### config.mk
export PLATFORM = ihp-sg13g2
export DESIGN_NAME = ascon_cmd_ctrl
export DESIGN_NICKNAME = d
export VERILOG_FILES = /design/src/rtl/ascon_cmd_ctrl.sv
export SDC_FILE = /design/constraint.sdc
export NUM_CORES = 1
export LEC_CHECK = 0
export BUFFER_PORTS_ARGS = -buffer_cell sg13g2_buf_1
export CORE_AREA = 24 24 186 189
export DETAILED_ROUTE_END_ITERATION = 7
export DIE_AREA = 0 0 210 213
export PLACE_DENSITY = 0.79
export SYNTH_ARGS = -nofsm -noshare
export SYNTH_HDL_FRONTEND = slang
export SYNTH_SLANG_ARGS = --single-unit
### constraint.sdc
create_clock -name clk -period 1.75 [get_ports clk]
set_clock_uncertainty 0.05 [all_clocks]
set_input_delay 0.0875 -clock clk [delete_from_list [all_inputs] [get_ports clk]]
set_output_delay 0.0875 -clock clk [all_outputs]
set_load 0.005 [all_outputs]
### src/rtl/ascon_cmd_ctrl.sv
// Command sequencer for ascon_core: decodes 32-bit instruction headers, routes the
// following data words to the core's key/bdi ports and buffers core output in a 2-entry FIFO.
module ascon_cmd_ctrl #(
    parameter int CCW        = 32,
    parameter int CCSW       = 32,
    parameter int WDT_CYCLES = 1024
) (
    input  logic            clk,
    input  logic            rst_n,
    input  logic [31:0]     cmd_data,
    input  logic            cmd_valid,
    output logic            cmd_ready,
    output logic [CCSW-1:0] key,
    output logic            key_valid,
    input  logic            key_ready,
    output logic [CCW-1:0]  bdi,
    output logic            bdi_valid,
    input  logic            bdi_ready,
    output logic [3:0]      bdi_type,
    output logic            bdi_eot,
    output logic            bdi_eoi,
    output logic [3:0]      bdi_valid_bytes,
    output logic            decrypt,
    output logic            hash,
    input  logic [CCW-1:0]  bdo,
    input  logic            bdo_valid,
    output logic            bdo_ready,
    input  logic [3:0]      bdo_type,
    input  logic            bdo_eot,
    input  logic            auth,
    input  logic            auth_valid,
    output logic            auth_ready,
    output logic [31:0]     out_data,
    output logic [3:0]      out_type,
    output logic            out_last,
    output logic            out_valid,
    input  logic            out_ready,
    output logic            auth_done,
    output logic            auth_ok,
    output logic            err,
    output logic            busy
);

    localparam logic [3:0] OP_DO_ENC   = 4'h0;
    localparam logic [3:0] OP_DO_DEC   = 4'h1;
    localparam logic [3:0] OP_DO_HASH  = 4'h2;
    localparam logic [3:0] OP_LD_KEY   = 4'h3;
    localparam logic [3:0] OP_LD_NONCE = 4'h4;
    localparam logic [3:0] OP_LD_AD    = 4'h5;
    localparam logic [3:0] OP_LD_PT    = 4'h6;
    localparam logic [3:0] OP_LD_CT    = 4'h7;
    localparam logic [3:0] OP_LD_TAG   = 4'h8;

    localparam logic [3:0] D_NULL  = 4'h0;
    localparam logic [3:0] D_NONCE = 4'hC;
    localparam logic [3:0] D_AD    = 4'h1;
    localparam logic [3:0] D_PTCT  = 4'h4;
    localparam logic [3:0] D_TAG   = 4'h8;

    localparam int              WDT_W    = $clog2(WDT_CYCLES);
    localparam logic [WDT_W-1:0] WDT_LAST = WDT_W'(WDT_CYCLES - 1);
    localparam int              ENT_W    = CCW + 5;

    typedef enum logic [1:0] {
        S_IDLE      = 2'd0,
        S_DATA      = 2'd1,
        S_WAIT_AUTH = 2'd2
    } state_t;

    function automatic logic [23:0] sat_sub4(input logic [23:0] c);
        return (c > 24'd4) ? (c - 24'd4) : 24'd0;
    endfunction

    function automatic logic [3:0] last_mask(input logic [23:0] c);
        return {c >= 24'd4, c >= 24'd3, c >= 24'd2, 1'b1};
    endfunction

    state_t            state_q, state_d;
    logic [3:0]        op_q, op_d;
    logic              eoi_q, eoi_d;
    logic [23:0]       cnt_q, cnt_d;
    logic              decrypt_q, decrypt_d;
    logic              hash_q, hash_d;
    logic              err_q, err_d;
    logic              auth_done_q, auth_done_d;
    logic              auth_ok_q, auth_ok_d;
    logic [WDT_W-1:0]  wdt_q, wdt_d;

    logic [1:0]        count_q, count_d;
    logic              wr_ptr_q, wr_ptr_d;
    logic              rd_ptr_q, rd_ptr_d;
    logic [ENT_W-1:0]  mem_q [2];

    logic in_idle, in_data, in_wait, is_key, last_beat;
    logic cmd_hs, auth_hs, push, pop, full;
    logic [3:0] hdr_op;
    logic [ENT_W-1:0] head;

    assign in_idle   = (state_q == S_IDLE);
    assign in_data   = (state_q == S_DATA);
    assign in_wait   = (state_q == S_WAIT_AUTH);
    assign is_key    = (op_q == OP_LD_KEY);
    assign last_beat = (cnt_q <= 24'd4);
    assign hdr_op    = cmd_data[31:28];

    // Core-facing handshake signals; ready outputs are held low while reset is asserted.
    always_comb begin
        cmd_ready       = 1'b0;
        key             = '0;
        key_valid       = 1'b0;
        bdi             = '0;
        bdi_valid       = 1'b0;
        bdi_type        = D_NULL;
        bdi_eot         = 1'b0;
        bdi_eoi         = 1'b0;
        bdi_valid_bytes = 4'h0;
        auth_ready      = rst_n & in_wait;
        if (in_idle) begin
            cmd_ready = rst_n;
        end else if (in_data) begin
            cmd_ready = is_key ? key_ready : bdi_ready;
            if (is_key) begin
                key       = cmd_data;
                key_valid = cmd_valid;
            end else begin
                bdi             = cmd_data;
                bdi_valid       = cmd_valid;
                bdi_eot         = last_beat;
                bdi_eoi         = last_beat & eoi_q;
                bdi_valid_bytes = last_beat ? last_mask(cnt_q) : 4'hF;
                case (op_q)
                    OP_LD_NONCE:         bdi_type = D_NONCE;
                    OP_LD_AD:            bdi_type = D_AD;
                    OP_LD_PT, OP_LD_CT:  bdi_type = D_PTCT;
                    OP_LD_TAG:           bdi_type = D_TAG;
                    default:             bdi_type = D_NULL;
                endcase
            end
        end
    end

    assign cmd_hs  = cmd_valid & cmd_ready;
    assign auth_hs = auth_valid & auth_ready;

    always_comb begin
        state_d     = state_q;
        op_d        = op_q;
        eoi_d       = eoi_q;
        cnt_d       = cnt_q;
        decrypt_d   = decrypt_q;
        hash_d      = hash_q;
        err_d       = err_q;
        auth_done_d = auth_done_q;
        auth_ok_d   = auth_ok_q;
        wdt_d       = wdt_q;
        case (state_q)
            S_IDLE: begin
                wdt_d = '0;
                if (cmd_hs) begin
                    case (hdr_op)
                        OP_DO_ENC, OP_DO_DEC, OP_DO_HASH: begin
                            decrypt_d   = (hdr_op == OP_DO_DEC);
                            hash_d      = (hdr_op == OP_DO_HASH);
                            err_d       = 1'b0;
                            auth_done_d = 1'b0;
                            auth_ok_d   = 1'b0;
                        end
                        OP_LD_KEY, OP_LD_NONCE, OP_LD_AD,
                        OP_LD_PT, OP_LD_CT, OP_LD_TAG: begin
                            op_d  = hdr_op;
                            eoi_d = cmd_data[24];
                            cnt_d = cmd_data[23:0];
                            if (cmd_data[23:0] != 24'd0) begin
                                state_d = S_DATA;
                            end
                        end
                        default: err_d = 1'b1;
                    endcase
                end
            end
            S_DATA: begin
                if (cmd_hs) begin
                    wdt_d = '0;
                    cnt_d = sat_sub4(cnt_q);
                    if (last_beat) begin
                        state_d = (is_key || op_q != OP_LD_TAG || !decrypt_q) ? S_IDLE : S_WAIT_AUTH;
                    end
                end else if (wdt_q == WDT_LAST) begin
                    err_d   = 1'b1;
                    state_d = S_IDLE;
                    cnt_d   = '0;
                    wdt_d   = '0;
                end else begin
                    wdt_d = wdt_q + 1'b1;
                end
            end
            S_WAIT_AUTH: begin
                if (auth_hs) begin
                    wdt_d       = '0;
                    auth_done_d = 1'b1;
                    auth_ok_d   = auth;
                    state_d     = S_IDLE;
                end else if (wdt_q == WDT_LAST) begin
                    err_d   = 1'b1;
                    state_d = S_IDLE;
                    cnt_d   = '0;
                    wdt_d   = '0;
                end else begin
                    wdt_d = wdt_q + 1'b1;
                end
            end
            default: state_d = S_IDLE;
        endcase
    end

    // Output FIFO: two registered entries, runs regardless of the sequencer state.
    assign full      = (count_q == 2'd2);
    assign bdo_ready = rst_n & ~full;
    assign out_valid = (count_q != 2'd0);
    assign push      = bdo_valid & bdo_ready;
    assign pop       = out_valid & out_ready;
    assign head      = mem_q[rd_ptr_q];
    assign out_data  = out_valid ? head[ENT_W-1:5] : '0;
    assign out_type  = out_valid ? head[4:1] : 4'h0;
    assign out_last  = out_valid & head[0];

    always_comb begin
        wr_ptr_d = push ? ~wr_ptr_q : wr_ptr_q;
        rd_ptr_d = pop ? ~rd_ptr_q : rd_ptr_q;
        case ({push, pop})
            2'b10:   count_d = count_q + 2'd1;
            2'b01:   count_d = count_q - 2'd1;
            default: count_d = count_q;
        endcase
    end

    always_ff @(posedge clk) begin
        if (push) begin
            mem_q[wr_ptr_q] <= {bdo, bdo_type, bdo_eot};
        end
    end

    always_ff @(posedge clk or negedge rst_n) begin
        if (!rst_n) begin
            state_q     <= S_IDLE;
            op_q        <= 4'h0;
            eoi_q       <= 1'b0;
            cnt_q       <= '0;
            decrypt_q   <= 1'b0;
            hash_q      <= 1'b0;
            err_q       <= 1'b0;
            auth_done_q <= 1'b0;
            auth_ok_q   <= 1'b0;
            wdt_q       <= '0;
            count_q     <= 2'd0;
            wr_ptr_q    <= 1'b0;
            rd_ptr_q    <= 1'b0;
        end else begin
            state_q     <= state_d;
            op_q        <= op_d;
            eoi_q       <= eoi_d;
            cnt_q       <= cnt_d;
            decrypt_q   <= decrypt_d;
            hash_q      <= hash_d;
            err_q       <= err_d;
            auth_done_q <= auth_done_d;
            auth_ok_q   <= auth_ok_d;
            wdt_q       <= wdt_d;
            count_q     <= count_d;
            wr_ptr_q    <= wr_ptr_d;
            rd_ptr_q    <= rd_ptr_d;
        end
    end

    assign decrypt   = decrypt_q;
    assign hash      = hash_q;
    assign err       = err_q;
    assign auth_done = auth_done_q;
    assign auth_ok   = auth_ok_q;
    assign busy      = ~in_idle;

endmodule

* Word-level counts from Yosys, hierarchy flattened
Memories as Yosys holds them, arrays and structs flattened.
Index checks and enable logic that the tools add are counted.
** Storage, ports and cells
- Word-level logic and storage cells :: 150
- Bits in writable memories :: 74
- Memories kept :: 1
- Register bits after elaboration :: 50
** Operators by class
- Add/sub/neg operators :: 4
- Bitwise logic cells :: 12
- Reductions and logical operators :: 19
- Muxes and demuxes :: 66
- Order comparisons :: 5
- Eq/ne operators :: 30
** Memories
- mem_q :: words 2, width 37, rd ports 1, clocked after memory_dff 0, write ports 1, RTL line 92 : logic [ENT_W-1:0] mem_q [2];
** Operators by type and width (number)
- $mux 32 :: 7
- $mux 24 :: 6
- $pmux 24 s3 :: 1
- $ge 24x2->1 const B :: 2
- $eq 4x3->1 const B :: 8
- $mux 4 :: 8
- $mux 10 :: 3
- $pmux 10 s3 :: 1
- $mux 1 :: 25
- $ge 24x3->1 const B :: 1
- $gt 24x3->1 const B :: 1
- $le 24x3->1 const B :: 1
- $reduce_bool 24->1 :: 1
- $sub 24x3->24 const B :: 1
- $mux 2 :: 8
- $pmux 4 s4 :: 1
- $eq 4x2->1 const B :: 3
- $reduce_and 4->1 :: 3
- $add 10x1->10 const B :: 1
- $eq 10x10->1 const B :: 1
- $ne 2x1->1 const B :: 5
- $and 1x1->1 :: 8
- $eq 4x4->1 const B :: 2
- $eq 2x2->1 const B :: 3
- other kinds (23) :: 35

* Depth between registers and ports, before layout
- Depth after elaboration :: 7
- Gate-level depth with buffers :: 10
- Gate-level depth less buffers :: 5

* Worst setup path before layout
OpenSTA, ideal clock, no wires.
- Path type :: reg-to-reg
- From :: register cnt_q[8]
- To :: register cnt_q[16]
- Buffers on the path :: 2
- Data required time :: 1576 ps
- Arrival time :: 1159 ps
- Setup slack :: 417 ps
- Stages on the path, launching flop included :: 8
- Path through :: dfrbpq_1 > nor4_2 > and3_1 > buf_2 > a221oi_1 > buf_8 > and3_1 > or4_1
** On the way
- Cells in the longest elaborated chain, start to end :: 4
- Elaborated cells between the ends (all ways) :: 5
- Classes of those cells :: add/sub: 1; order compare: 1; mux: 3
** RTL lines
- start, declared :: RTL line 81 : logic [23:0] cnt_q, cnt_d;
- start signal, assigned :: RTL line 262 : cnt_q <= cnt_d;
- $sub 24x3->24 / $gt 24x3->1 (equally long branches) :: RTL line 71 : return (c > 24'd4) ? (c - 24'd4) : 24'd0;
- $mux 24 * :: RTL line 71
- $mux 24 * :: RTL line 182 : if (cmd_hs) begin
- $pmux 24 s3 * :: RTL line 156 : case (state_q)
Mark *: on every way between the ends. The rest lies on a longest branch, timed or not.
A chain may end at the register's enable or synchronous reset.

* Final worst setup path
- From :: register state_q[1]
- To :: output key[29]
** On the way
- Cells in the longest elaborated chain, start to end :: 3
- Elaborated cells between the ends (all ways) :: 4
- Classes of those cells :: eq/ne: 1; mux: 2; reduce/logical: 1
** RTL lines
- start, declared :: RTL line 78 : state_t state_q, state_d;
- start signal, assigned :: RTL line 259 : state_q <= state_d;
- $eq 2x1->1 :: RTL line 100 : assign in_data = (state_q == S_DATA);
- $mux 32 :: RTL line 120 : end else if (in_data) begin
- $mux 32 * :: RTL line 118 : if (in_idle) begin
- end, declared :: RTL line 13 : output logic [CCSW-1:0] key,
Marked as above.

==> reports/qor.txt <==
worst r2r src: op_q[1]
clock sink count: 124
Ys Warns: 1
ys flop type: dfrbpq_1
Worst Max-Slew Pin Slew: 0.655 ns
CP max FO: 8
Reg clk slew, reported paths: 0.03 ns
Fmax: 609 MHz
arrival time at the worst endpoint: 1.51 ns
Routed WL: 32.3 mm
final non-filler cell total: 1196
pwr dens: 756 nW/um2
CTS tree: built
min Tclk post-route: 1.64 ns
VDD IR max: 10.8 mV
min-delay src: cmd_data[16]
nets: 1272
cell mode on critical path: buf_1
Antenna Cells: 0
FF+latch area: 6080 um2
syn avg cell area: 16.6 um2
Synth Cell Area: 12900 um2
FF-to-FF setup slack: 0.24 ns
Max-Cap Viols: 0
core area: 26300 um2
port bufs: 199
WHS Path Cells: 3
Critical Path Start Type: flip-flop
critical path buffer and inverter count: 3
register area share after synthesis: 0.470
Finish-stage setup viols: 0
Tapcells: 0
CTS buffer count: 49
Cells after Synth: 779
Area growth, synth to finish: 36.2%
max-fanout violation count: 1
WHS: 0.0281 ns
largest net degree at the start of global routing: 17
HPWL after DPL: 22.8 mm
Bufs on Longest Clock Path: 3
R2R Path End: cnt_q[13]
R2R depth: 7
Max Slew Vio Count: 0
Slew HR: 0.739
number of global-route vias before repair: 7140
worst min path class: in -> reg
layout cell share with drive strength beyond 1: 0.0644
crit-path cells: buf_1, nor2b_1, and2_2, buf_1, and2_1, buf_1
Leakage Power: 688 nW
Starting DRT DRC Count: 308
DP Area: 14900 um2
dpl cells: 1070
worst-skew pair later-pin latency: 0.37 ns
gp weighted congestion: 0.599
Starting Density: 0.491
CP max stage cell: dfrbpq_1
Critical Path RT: 1.61 ns
leading cell type in the layout, fill and taps excluded: buf_1
Residual DRC: 0
Die X: 210 um
TritonRoute pass-1 iters: 4
total grt overflow: 0
CP top delay family: simple AND/OR/NAND/NOR gates
critical path type: reg -> out
synthesized flop and latch total: 124
most frequent cells in the layout: buf_1 (276), dfrbpq_1 (123), and2_1 (86)
Rows: 43
slowest stage delay, CP: 0.23 ns
GRT Overall Usage: 0.0952
Final Cell Area: 17600 um2
crit end category: primary output
initial antenna violation count: 0
failing checks: fanout limit
fill cell count: 1214
hold endpoint: cnt_q[16]
detail-routed net length per standard cell: 27.0 um
clock root buffer master: buf_8
H-tree Lvls: 5
IO Pins: 201
final hold vios: 0
Via Count: 6905
status: complete, but fails checks
post-synthesis cell type count: 34
first-pass GRT wire length: 49.5 mm
vias per cell: 5.77
fin crit share: 0.939
Vert. Die Dim: 213 um
RSZ-0062 raised after global routing: yes
total die area: 44700 um2
multi-input logic area: 6030 um2
Final ANT Viol Nets: 0
## tightest hold or removal path, cell delays in order
cell and delay (ns):
buf_1 0.09, and2_1 0.11, or4_1 0.09
## Yosys cell counts, drive strengths merged, types with 12 or more instances
cell / count / share of area
and2: 88 / 0.062
nand3b: 14 / 0.014
nand3: 21 / 0.015
nor2: 30 / 0.017
nor4: 20 / 0.019
mux2: 81 / 0.11
dfrbpq: 124 / 0.47
a221oi: 15 / 0.017
nand2: 65 / 0.037
nor3: 15 / 0.011
a22oi: 12 / 0.010
o21ai: 31 / 0.022
inv: 37 / 0.016
a21oi: 61 / 0.043
nand2b: 44 / 0.031
buf: 64 / 0.047
## power breakdown
part	total, mW	switching [mW]	internal [mW]
combinational	3.48	1.75	1.73
sequential	6.01	0.525	5.48
clock	3.80	1.09	2.71
total	13.3	3.36	9.92
## state kept, by name, summed over array words and instances (netlist names)
| register | flops |
|---|---|
| mem_q | 74 |
| hash | 1 |
| state_q | 2 |
| eoi_q | 1 |
| wdt_q | 10 |
| err | 1 |
| cnt_q | 24 |
| auth_done | 1 |
| wr_ptr_q | 1 |
| count_q | 2 |
| op_q | 4 |
| auth_ok | 1 |
| rd_ptr_q | 1 |
| decrypt | 1 |
## repair_timing
item / in CTS / in global routing
hold endpoints to repair: 104 / 0
gates resized for setup: 2 / 5
pin swaps: 3 / 1
setup endpoints to repair: 7 / 30
setup buffers: 6 / 3
hold buffers: 64 / 0
## worst max path at each step
stage	from	end	slack [ns]	depth (start not counted)
2_1_floorplan	cnt_q[8]	cnt_q[16]	0.42	7
3_3_place_gp	cmd_data[29]	cnt_q[13]	0.24	9
3_5_place_dp	cnt_q[8]	cnt_q[11]	0.18	7
4_1_cts	cnt_q[8]	bdi_eoi	0.02	7
5_1_grt	cnt_q[8]	bdi_eoi	-0.004	7
6_report	state_q[1]	key[29]	0.11	6
## layout make-up
class / instances / share of cell area
tie: 75 / 0.0310
sequential: 124 / 0.346
timing repair buffer: 355 / 0.182
clock buffer: 49 / 0.0855
inverter: 37 / 0.0115
clock inverter: 4 / 0.00124
multi-input combinational: 552 / 0.343
## cell families after synthesis
| family | Yosys count | synth area share |
|---|---|---|
| AND/OR/NAND/NOR | 335 | 0.242 |
| AO/OA/AOI/OAI | 125 | 0.0975 |
| flip-flops | 124 | 0.470 |
| buffers and inverters | 101 | 0.0631 |
| multiplexers | 81 | 0.114 |
| XOR/XNOR | 11 | 0.0124 |
| other | 2 | 0.00112 |
## per-stage QoR
step	TNS [ns]	util	setup WS [ns]	total power, mW
final	0	0.669	0.107	13.3
after global routing	-0.00413	0.669	-0.00413	13.9
after CTS	0	0.668	0.0183	13.2
after detailed placement	0	0.568	0.182	9.24
after global placement	0	0.568	0.240	9.15
after floorplan	0	-	0.417	8.13
## per-layer routing
metal | vias to the layer above | routed length [um] | global-route usage
Metal5 | - | 0 | 0
Metal4 | 0 | 948 | 0.00148
Metal3 | 173 | 15000 | 0.154
Metal2 | 3191 | 16400 | 0.234
Metal1 | 3541 | - | -
Power figures use the tool's default switching activity.
